`src/rtl/hazard_scoreboard.sv`:
```
// Issue-side hazard scoreboard for the XM23 pipeline: tracks pending GPR/PSW
// writes in a fixed-latency shift pipeline and withholds issue on RAW/WAW hazards.
module hazard_scoreboard #(
  parameter int LAT    = 2,
  parameter int BYPASS = 0,
  parameter int CW     = 16
) (
  input  logic          clk,
  input  logic          reset,
  input  logic          en,
  input  logic          issue_valid,
  output logic          issue_ready,
  input  logic [2:0]    issue_src,
  input  logic [2:0]    issue_dst,
  input  logic          issue_src_rd,
  input  logic          issue_dst_rd,
  input  logic          issue_wb,
  input  logic          issue_psw_rd,
  input  logic          issue_psw_wr,
  input  logic          flush,
  output logic          wb_valid,
  output logic [2:0]    wb_dst,
  output logic          psw_wb,
  output logic [7:0]    busy,
  output logic          psw_busy,
  output logic [CW-1:0] issue_cnt,
  output logic [CW-1:0] stall_cnt
);

  typedef struct packed {
    logic       v;
    logic [2:0] dst;
    logic       wb;
    logic       pw;
  } stage_t;

  // With bypass, the retiring stage is invisible to the hazard check only.
  localparam int HAZ_LAST = (BYPASS != 0) ? LAT - 1 : LAT;

  stage_t     stg [1:LAT];
  logic [7:0] haz_busy;
  logic       haz_psw;
  logic       hazard;
  logic       accept;
  logic       stall;

  // NOTE: every output of this block gets a default first, so no path leaves
  // a signal unassigned and no latch is inferred.
  always_comb begin
    busy     = '0;
    psw_busy = 1'b0;
    haz_busy = '0;
    haz_psw  = 1'b0;
    for (int k = 1; k <= LAT; k++) begin
      if (stg[k].v && stg[k].wb) busy[stg[k].dst] = 1'b1;
      if (stg[k].v && stg[k].pw) psw_busy = 1'b1;
      if (k <= HAZ_LAST) begin
        if (stg[k].v && stg[k].wb) haz_busy[stg[k].dst] = 1'b1;
        if (stg[k].v && stg[k].pw) haz_psw = 1'b1;
      end
    end
  end

  assign hazard = (issue_src_rd & haz_busy[issue_src])
                | (issue_dst_rd & haz_busy[issue_dst])
                | (issue_wb     & haz_busy[issue_dst])
                | (issue_psw_rd & haz_psw);

  // Gated by reset so nothing is offered while the scoreboard is held in reset.
  assign issue_ready = reset & en & ~flush & ~hazard;
  assign accept      = issue_valid & issue_ready;
  assign stall       = issue_valid & en & ~issue_ready;

  // Retire outputs come straight from the last stage, qualified by en so a
  // frozen pipeline never presents the same write-back twice.
  assign wb_valid = en & stg[LAT].v & stg[LAT].wb;
  assign wb_dst   = wb_valid ? stg[LAT].dst : 3'd0;
  assign psw_wb   = en & stg[LAT].v & stg[LAT].pw;

  // NOTE: sequential state uses non-blocking assignments only, so the stage
  // shift reads every old value before any stage is overwritten.
  always_ff @(posedge clk or negedge reset) begin
    if (!reset) begin
      // NOTE: the stage array is small control state, not storage, so every
      // entry is cleared; in-flight ops must vanish on reset.
      for (int k = 1; k <= LAT; k++) stg[k] <= '0;
      issue_cnt <= '0;
      stall_cnt <= '0;
    end else if (en) begin
      if (flush) begin
        for (int k = 1; k <= LAT; k++) stg[k] <= '0;
      end else begin
        for (int k = LAT; k >= 2; k--) stg[k] <= stg[k-1];
        stg[1] <= accept ? {1'b1, issue_dst, issue_wb, issue_psw_wr} : '0;
      end
      if (accept && issue_cnt != '1) issue_cnt <= issue_cnt + CW'(1);
      if (stall  && stall_cnt != '1) stall_cnt <= stall_cnt + CW'(1);
    end
  end

endmodule

```
`config.mk`:
```
export PLATFORM = ihp-sg13g2
export DESIGN_NAME = hazard_scoreboard
export DESIGN_NICKNAME = d
export VERILOG_FILES = /design/src/rtl/hazard_scoreboard.sv
export SDC_FILE = /design/constraint.sdc
export NUM_CORES = 1
export LEC_CHECK = 0
export BUFFER_PORTS_ARGS = -buffer_cell sg13g2_buf_2
export CORE_MARGIN = 22
export CORE_UTILIZATION = 55
export CTS_CLUSTER_DIAMETER = 30
export DETAILED_ROUTE_END_ITERATION = 10
export PLACE_DENSITY = 0.79
export SYNTH_ARGS = -nofsm -noshare
export SYNTH_HDL_FRONTEND = slang
export SYNTH_SLANG_ARGS = --single-unit
```
`constraint.sdc`:
```
create_clock -name clk -period 3.8 [get_ports clk]
set_input_delay 0.76 -clock clk [delete_from_list [all_inputs] [get_ports clk]]
set_output_delay 0.76 -clock clk [all_outputs]
set_load 0.03 [all_outputs]
```
* After elaboration in Yosys (flattened, before gate mapping)
Cells that the tools add are included.
** Word-level totals
- Flip-flop bits (word level) :: 44
- Logic and storage cells :: 65
** Cells by class
- $add $sub $neg :: 2
- Magnitude comparators :: 6
- Equal/unequal tests :: 2
- Muxes and demuxes :: 15
- Bitwise gates (word level) :: 20
- Reduce and logical (&&, ||, !) cells :: 10
** Operators by type and width (count)
- 16-bit by 1-bit adder with 16-bit output, second input constant :: 2
- 16-bit != test, second input constant :: 2
- 3-bit by 4-bit less-than comparator with 1-bit output, second input constant :: 4
- 8-bit 2-to-1 mux :: 2
- 1-bit AND :: 13
- 12-bit 2-to-1 mux :: 1
- 1-bit logical AND :: 8
- 8-bit bitwise OR :: 1
- 1-bit binary-select mux with 3-bit select :: 2
- 1-bit demux with 3-bit select :: 2
- 3-bit by 1-bit greater-or-equal comparator with 1-bit output, second input constant :: 2
- 1-bit 2-to-1 mux :: 6
- 6-bit 2-to-1 mux :: 1
- 2-bit AND reduction :: 2
- 3-bit 2-to-1 mux :: 1
- 1-bit inverter :: 3
- 1-bit bitwise OR :: 3

* Longest topological paths before layout
Gate-level depths: netlist of run 1.
- Depth in word-level cells :: 19
- Mapped depth :: 10
- Depth with buffers taken out :: 8

* Least setup slack after synthesis of run 1
OpenSTA, ideal clock, no wires.
- Path kind :: input port to output port
- Start :: input port issue_dst[2]
- End :: output port issue_ready
- Arrival time :: 1660 ps
- Required time :: 3040 ps
- Path slack :: 1380 ps
- Stages on the path :: 8
- Path through :: buf_4 > and2_1 > o21ai_1 > and3_1 > nor4_1 > a21o_2 > nor4_2 > buf_8
** Between the ends
- Word-level cells in the longest chain between the ends :: 8
** Ends and longest elaborated chain
- start: declaration :: RTL line 14 : input logic [2:0] issue_dst,
- 1-bit binary-select mux with 3-bit select (*) :: RTL line 65, 66
- 1-bit 2-to-1 mux (not written as such) (*) :: RTL line 65, 66
- 1-bit AND :: RTL line 65 : | (issue_dst_rd & haz_busy[issue_dst])
- 1-bit bitwise OR :: RTL line 65
- 1-bit bitwise OR (*) :: RTL line 66 : | (issue_wb & haz_busy[issue_dst])
- 1-bit bitwise OR (*) :: RTL line 67 : | (issue_psw_rd & haz_psw);
- 1-bit inverter (*) :: RTL line 70 : assign issue_ready = reset & en & ~flush & ~hazard;
- 1-bit AND (*) :: RTL line 70
- end: declaration :: RTL line 12 : output logic issue_ready,
Every way passes the cells marked *; elsewhere a longest branch is shown, timed or not. The select of a mux whose other input is x is not followed.

* Worst setup path in the final report of run 1
Ends and elaborated chain as after synthesis.

==> results of run 1 <==
## per-layer routing
metal	share of wire	global-route usage	vias to the layer above
Metal5	0	0	-
Metal2	0.54	0.179	978
Metal3	0.44	0.107	47
Metal4	0.028	0	0
Metal1	-	-	1146
## flip-flops by register name, summed over array words and instances, names as in the netlist
| signal | count |
|---|---|
| issue_cnt | 16 |
| stg | 12 |
| stall_cnt | 16 |
## final timing paths
path / slack, ns / cells past startpoint / to
worst max-delay path: 1.06 / 8 / issue_ready
worst min-delay path: 0.29 / 1 / stall_cnt[12]
worst max register to register: 1.94 / 9 / issue_cnt[11]
worst min register to register: 0.29 / 1 / stall_cnt[12]
max in group asynchronous: 2.52 / 3 / stall_cnt[6]
min in group asynchronous: 0.75 / 1 / issue_cnt[5]
## critical path: stages
cell	delay (ns)
buf_2	0.07
buf_1	0.12
xnor2_1	0.12
a221oi_1	0.18
nor4_1	0.08
a21o_2	0.15
nor4_2	0.29
buf_2	0.20
## cell type report
| type | count | area (µm²) | area share |
|---|---|---|---|
| Clock buffer | 9 | 131 | 0.0246 |
| Sequential cell | 44 | 2160 | 0.405 |
| Clock inverter | 4 | 21.8 | 0.00409 |
| Timing Repair Buffer | 80 | 693 | 0.130 |
| Multi-Input combinational cell | 196 | 2230 | 0.419 |
| Inverter | 16 | 88.9 | 0.0167 |
## cells in the mapped netlist, drive strengths merged, types with 8 or more instances
| library cell | count |
|---|---|
| and2 | 10 |
| and4 | 8 |
| buf | 11 |
| dfrbpq | 44 |
| inv | 16 |
| nand2 | 16 |
| nand3 | 12 |
| nand4 | 9 |
| nor2 | 13 |
| nor2b | 9 |
| nor3 | 12 |
| nor4 | 20 |
| o21ai | 10 |
| xnor2 | 18 |
| xor2 | 12 |
## where the power goes
group | total (mW) | switching, mW | internal, mW
sequential | 0.748 | 0.0434 | 0.704
clock | 0.189 | 0.0987 | 0.0900
combinational | 0.176 | 0.107 | 0.0688
total | 1.11 | 0.249 | 0.863
## kinds of logic after synthesis
kind of cell,count (synthesis),synth area share
and+or+nand+nor,132,0.292
DFF,44,0.466
xor gates and xnor gates,30,0.0942
AOI/OAI and AO/OA,27,0.0679
buffers and inverters,27,0.0522
muxes,7,0.0275
==> run metrics, run 1 <==
1st-pass router iterations=4; Pwr Density=209 mW/mm²; Routability Congestion=0.528; cell count after synthesis=267; unrepaired setup endpoints after global routing=no; Initial Util=0.559; row count=24; core area=0.00827 mm²; CTS root buf=buf_4; maximum vdd drop=2.82 mV; post-route insts no fill=349; Worst Setup End Kind=output port; Setup Skew=0.00349 ns; Critical Path RT=3.04 ns; initial drt markers=141; share of layout cells above drive strength 1=0.238; hold_buf cts=0; post_cts resized=0; Hold Path Origin=stall_cnt[12]; critical path class=in2out; fillcell total=432; Finished Cell Area=0.00532 mm²; post-route ant nets=0; Avg Synthesized Cell Area=17.3 µm²; fin nets=363; number of inserted diodes=0; cts bufs inserted=9; largest area contributor in the netlist=dfrbpq_1; fin. max-slew vios=0; Placement Cell Area=0.00517 mm²; clock period minus final worst setup slack=2.74 ns; first-pass GRT wire length=13,800 µm; reg-to-reg critical path startpoint=stg[10]; CTS tree=built; CP Max Fanout=7; DR vias=2,171; Worst-Skew Late Latency=0.23 ns; DRC Markers=0; setup bufs post-CTS=0; wire length on Metal3=3870 µm; Overall Global Routing Usage=0.0692; clock transition at the registers of the reported paths=0.04 ns; drt wl/cell=25.4 µm; Final WS setup=1.06 ns; Max Fclk=0.365 GHz; CTS HTree Levels=3; area share of the largest cell type after synthesis=0.466; critical path startpoint=issue_dst[2]; syn nets=283; flops & latches, synth=44; pre-CTS setup slack=1.06 ns; headroom to the max-slew limit=0.878; final worst path period share=0.721; Fin. Hold Viols=0; vias per inst=6.22; top_reg_cell synth=dfrbpq_1; setup_tns=0 ns; drt total wl=8870 µm; Metal4 WL=246 µm; Setup Viol. Count Final=0; total power=1.11 mW; P&R area growth vs syn=15.0%; startpoint types=primary input; status=completed; commonest non-fill, non-tap cells in the layout=62 x buf_2, 44 x dfrbpq_1, 19 x inv_1; initial antenna violation count=0; most common cell after layout, fill and taps aside=buf_2; worst hold slack=0.288 ns; mapped cell area=0.00462 mm²; Port Buffers=62; clk sink count=44; Overflow after GRT=0; leakage power=209 nW; Inst Count DP=336; Final Core Density=0.643; sequential cell area fraction in the yosys report=0.466; tap cells=0; vias in the first global route=2,182; wire length on Metal2=4750 µm; hpwl dp=7130 µm; Die Wd=136 µm; die area=0.0184 mm²; max-fanout violation count=0; hold crit path type=reg2reg; largest net degree at the start of global routing=9; Worst Max-Slew Pin Slew=0.305 ns; YS warnings=1; crit path DAT=1.98 ns; Area contributors post-synth=dfrbpq_1 47%, xnor2_1 5.6%, nor4_1 3.8%; Die Ht=136 µm; max cap viols=0; Netlist cell types=35; Clock Path Buffers=2; Top Ports=63
Power figures use the tool's default switching activity.
==> run 2, diff against run 1 <==
--- a/config.mk
+++ b/config.mk
@@ -7,10 +7,10 @@
 export LEC_CHECK = 0
 export BUFFER_PORTS_ARGS = -buffer_cell sg13g2_buf_2
 export CORE_MARGIN = 22
-export CORE_UTILIZATION = 55
+export CORE_UTILIZATION = 50
 export CTS_CLUSTER_DIAMETER = 30
 export DETAILED_ROUTE_END_ITERATION = 10
-export PLACE_DENSITY = 0.79
+export PLACE_DENSITY = 0.75
 export SYNTH_ARGS = -nofsm -noshare
 export SYNTH_HDL_FRONTEND = slang
 export SYNTH_SLANG_ARGS = --single-unit
==> constraint.sdc (replaced) <==
create_clock -name clk -period 2.5 [get_ports clk]
set_input_delay 0.5 -clock clk [delete_from_list [all_inputs] [get_ports clk]]
set_output_delay 0.5 -clock clk [all_outputs]
set_load 0.03 [all_outputs]
==> run metrics, run 2 (synthesis results as in run 1) <==
max cap viols=0; Final Core Density=0.587; clk sink count=44; CTS root buf=buf_4; setup_tns=0 ns; cts bufs inserted=9; Overflow after GRT=0; row count=25; vias in the first global route=2,220; clock transition at the registers of the reported paths=0.05 ns; Worst Setup End Kind=output port; hold_buf cts=0; CP Max Fanout=6; headroom to the max-slew limit=0.874; CP max-delay cell=nor4_2; WP buf/inv=3; fin. max-slew vios=0; R2R setup slack=0.53 ns; unrepaired setup endpoints after global routing=no; share of layout cells above drive strength 1=0.237; startpoint types=primary input; top flop regs=issue_cnt: 16 flops, stall_cnt: 16 flops, stg: 12 flops; initial antenna violation count=0; setup bufs post-CTS=0; Finished Cell Area=0.00533 mm²; Worst Max-Slew Pin Slew=0.317 ns; drt total wl=9140 µm; Metal4 GRT Util=0; crit-path leading delay family=simple AND/OR/NAND/NOR gates; most common cell after layout, fill and taps aside=buf_2; maximum vdd drop=3.56 mV; depth of the worst register-to-register path=9; status=completed; P&R area growth vs syn=15.1%; clock period minus final worst setup slack=2.09 ns; Fin. Hold Viols=0; vias per inst=6.19; Routability Congestion=0.510; post-route ant nets=0; reg-to-reg critical path startpoint=stg[5]; post-route insts no fill=350; slowest stage delay, CP=0.20 ns; grt peak-use layer=Metal2; Hold Crit Depth=1; Metal3 usage=0.0932; commonest non-fill, non-tap cells in the layout=62 x buf_2, 44 x dfrbpq_1, 19 x inv_1, 19 x buf_1, 18 x xnor2_1; pre-CTS setup slack=0.358 ns; Hold Path Sink=stall_cnt[12]; CTS tree=built; 1st-pass router iterations=4; DRC Markers=0; Top Ports=63; GR Layer Usage Metal2=0.181; first-pass GRT wire length=14,400 µm; core area=0.00907 mm²; fin nets=364; Worst-Skew Late Latency=0.23 ns; tap cells=0; drt wl/cell=26.1 µm; cells along the critical path=buf_2 > buf_1 > and2_1 > o21ai_1 > and3_1 > nor4_1 > a21o_2 > nor4_2 > buf_2; R2R Path End=stall_cnt[13]; post_cts resized=0; initial drt markers=241; DR vias=2,165; Overall Global Routing Usage=0.0658; die area=0.0196 mm²; Max Fclk=0.479 GHz; Hold Path Origin=stall_cnt[12]; crit path DAT=1.59 ns; Placement Cell Area=0.00517 mm²; Die Ht=140 µm; Setup Skew=0.00512 ns; critical path class=in2out; most common cell type on the critical path=buf_2; Critical Path RT=2.00 ns; leakage power=263 nW; Initial Util=0.510; CTS HTree Levels=3; Setup Viol. Count Final=0; final worst path period share=0.835; number of inserted diodes=0; Final WS setup=0.413 ns; hold crit path type=reg2reg; Inst Count DP=337; hpwl dp=7350 µm; Clock Path Buffers=2; Port Buffers=62; max-fanout violation count=0; largest net degree at the start of global routing=9; critical path startpoint=issue_dst[2]; Pwr Density=318 mW/mm²; Die Wd=140 µm
## run 2: through the flow
| stage | total power, mW | hold WS, ns |
|---|---|---|
| floorplan | 1.30 | 0.307 |
| global placement | 1.41 | 0.279 |
| detailed placement | 1.42 | 0.279 |
| CTS | 1.71 | 0.292 |
| global route | 1.76 | 0.315 |
| finish | 1.70 | 0.290 |
## run 2: layout make-up
type	instances	area (µm²)
fill	488	3750
multi-input combinational	196	2230
sequential	44	2160
timing repair buffer	81	700
clock buffer	9	131
inverter	16	88.9
clock inverter	4	21.8
## run 2: power breakdown
part | switching (mW) | internal, mW
Sequential | 0.0666 | 1.07
Clock | 0.154 | 0.137
Combinational | 0.163 | 0.105
Total | 0.383 | 1.31
## run 2: worst max-delay path by stage
stage                         endpoint  depth (start not counted)
after CTS                  issue_ready                          9
after floorplan            issue_ready                          8
after detailed placement  stall_cnt[3]                         12
after global placement    stall_cnt[7]                         12
after global routing       issue_ready                          7
final                      issue_ready                          9
## run 2: worst register-to-register path, delay by kind of cell (launching register included)
| family | cells | stage delay (ns) |
|---|---|---|
| XOR/XNOR | 1 | 0.15 |
| buffers and inverters | 2 | 0.30 |
| flip-flops | 1 | 0.27 |
| AND/OR/NAND/NOR | 5 | 1.03 |
| AO/OA/AOI/OAI | 1 | 0.10 |
## run 2: routing by layer
metal   up-vias  wire length [µm]
Metal1     1148                 -
Metal2      978              5240
Metal3       39              3740
Metal4        0               160
Metal5        -                 0
==> run 3, diff against run 2 <==
--- a/config.mk
+++ b/config.mk
@@ -7,10 +7,10 @@
 export LEC_CHECK = 0
 export BUFFER_PORTS_ARGS = -buffer_cell sg13g2_buf_2
 export CORE_MARGIN = 22
-export CORE_UTILIZATION = 50
+export CORE_UTILIZATION = 55
 export CTS_CLUSTER_DIAMETER = 30
 export DETAILED_ROUTE_END_ITERATION = 10
-export PLACE_DENSITY = 0.75
+export PLACE_DENSITY = 0.79
 export SYNTH_ARGS = -nofsm -noshare
 export SYNTH_HDL_FRONTEND = slang
 export SYNTH_SLANG_ARGS = --single-unit
==> constraint.sdc (replaced) <==
create_clock -name clk -period 2 [get_ports clk]
set_input_delay 0.4 -clock clk [delete_from_list [all_inputs] [get_ports clk]]
set_output_delay 0.4 -clock clk [all_outputs]
set_load 0.03 [all_outputs]
==> run metrics, run 3 (synthesis results as in run 1) <==
cts bufs inserted=9; Worst Setup End Kind=output port; first-pass GRT wire length=14,100 µm; core area=0.00827 mm²; wire length on Metal2=5080 µm; startpoint types=flip-flop; Die Ht=136 µm; Setup Skew=0.00715 ns; R2R Path End=stall_cnt[12]; vias per inst=6.21; commonest non-fill, non-tap cells in the layout=64 x buf_2, 44 x dfrbpq_1, 20 x buf_1; Hold Path Sink=stall_cnt[12]; Max Fclk=0.540 GHz; Hold Crit Depth=1; CTS HTree Levels=3; clock period minus final worst setup slack=1.85 ns; hpwl dp=7300 µm; sw frac=0.227; fin. max-slew vios=0; top flop regs=issue_cnt: 16 flops, stall_cnt: 16 flops, stg: 12 flops; P&R area growth vs syn=16.2%; Setup Viol. Count Final=0; vias in the first global route=2,239; max cap viols=0; DRC Markers=0; Metal4 WL=165 µm; top sig layer=Metal4; Die Wd=136 µm; tap cells=0; crit path DAT=1.45 ns; Overall Global Routing Usage=0.0698; leakage power=206 nW; initial drt markers=134; fin nets=368; hold crit path type=reg2reg; Clock power frac=0.171; clock transition at the registers of the reported paths=0.04 ns; total power=2.12 mW; 1st-pass router iterations=4; Final WS setup=0.147 ns; headroom to the max-slew limit=0.882; number of inserted diodes=0; post-route insts no fill=354; CP Max Fanout=8; Finished Cell Area=0.00537 mm²; Inst Count DP=340; max-fanout violation count=0; sequential fraction of design power=0.670; depth of the worst register-to-register path=9; most common cell after layout, fill and taps aside=buf_2; Critical Path RT=1.60 ns; DR vias=2,197; power share of the combinational group=0.159; Overflow after GRT=0; pre-CTS setup slack=0.114 ns; Port Buffers=62; drt wl/cell=25.4 µm; reg-to-reg critical path startpoint=stg[5]; Initial Util=0.559; Int Pwr=1.64 mW; largest net degree at the start of global routing=9; Clock Path Buffers=2; final worst path period share=0.926; CTS root buf=buf_4; maximum vdd drop=3.67 mV; Fin. Hold Viols=0; Routability Congestion=0.526; Net Sw Power=483 µW; wire length on Metal3=3760 µm; fillcell total=435; clk sink count=44; unrepaired setup endpoints after global routing=no; worst hold slack=0.293 ns; Top Ports=63; critical path class=reg2out; status=completed; R2R setup slack=0.15 ns; row count=24; post-route ant nets=0; Placement Cell Area=0.00519 mm²; Worst Max-Slew Pin Slew=0.296 ns; initial antenna violation count=0; share of layout cells above drive strength 1=0.246; CTS tree=built; Final Core Density=0.649; drt total wl=9010 µm; Worst-Skew Late Latency=0.23 ns; die area=0.0184 mm²; Hold Path Origin=stall_cnt[12]; Pwr Density=395 mW/mm²; setup_tns=0 ns
[run 3: cell types whose count changed in the layout (fill, tap and decap cells not counted), sizes merged]
cell / change
buf: +4
[run 3: layout make-up]
class	instances	area [µm²]	share of cell area
clock buffers	9	131	0.0243
clock inverters	4	21.8	0.00405
inverters	16	88.9	0.0165
multi-input cells	196	2240	0.416
flip-flops and latches	44	2160	0.401
repair buffers	85	740	0.138
[run 3: what timing repair did]
action | in CTS | in global routing
gates resized for setup | 0 | 3
setup endpoints to repair | 0 | 5
setup buffers | 0 | 1
hold buffers | 0 | 0
[run 3: how the worst max path moves through the flow]
stage | startpoint | to | slack [ns] | depth (start not counted)
floorplan | issue_dst[2] | issue_ready | 0.30 | 8
global placement | issue_src[2] | issue_cnt[3] | 0.14 | 10
detailed placement | issue_dst[2] | stall_cnt[12] | 0.11 | 10
CTS | stg[4] | issue_ready | 0.08 | 7
global route | stg[10] | issue_ready | 0.02 | 7
finish | stg[10] | issue_ready | 0.15 | 7
[run 3: power groups by stage]
stage	clock, mW	sequential, mW	combinational (mW)
6_report	0.363	1.42	0.338
5_1_grt	0.406	1.43	0.364
4_1_cts	0.375	1.42	0.343
3_5_place_dp	0	1.44	0.342
3_3_place_gp	0	1.43	0.335
2_1_floorplan	0	1.52	0.113
[run 3: routing by layer]
metal,GRT usage,vias up
Metal1,-,1154
Metal5,0,-
Metal3,0.102,32
Metal2,0.188,1011
Metal4,0.00106,0
[run 3: worst max-delay path, cell delays in order, from the launching register on]
cell and delay, ns:
dfrbpq_1 0.23, buf_1 0.21, nor3_2 0.09, nor3_1 0.12, o21ai_1 0.09, a21o_2 0.15, nor4_2 0.16, buf_2 0.17
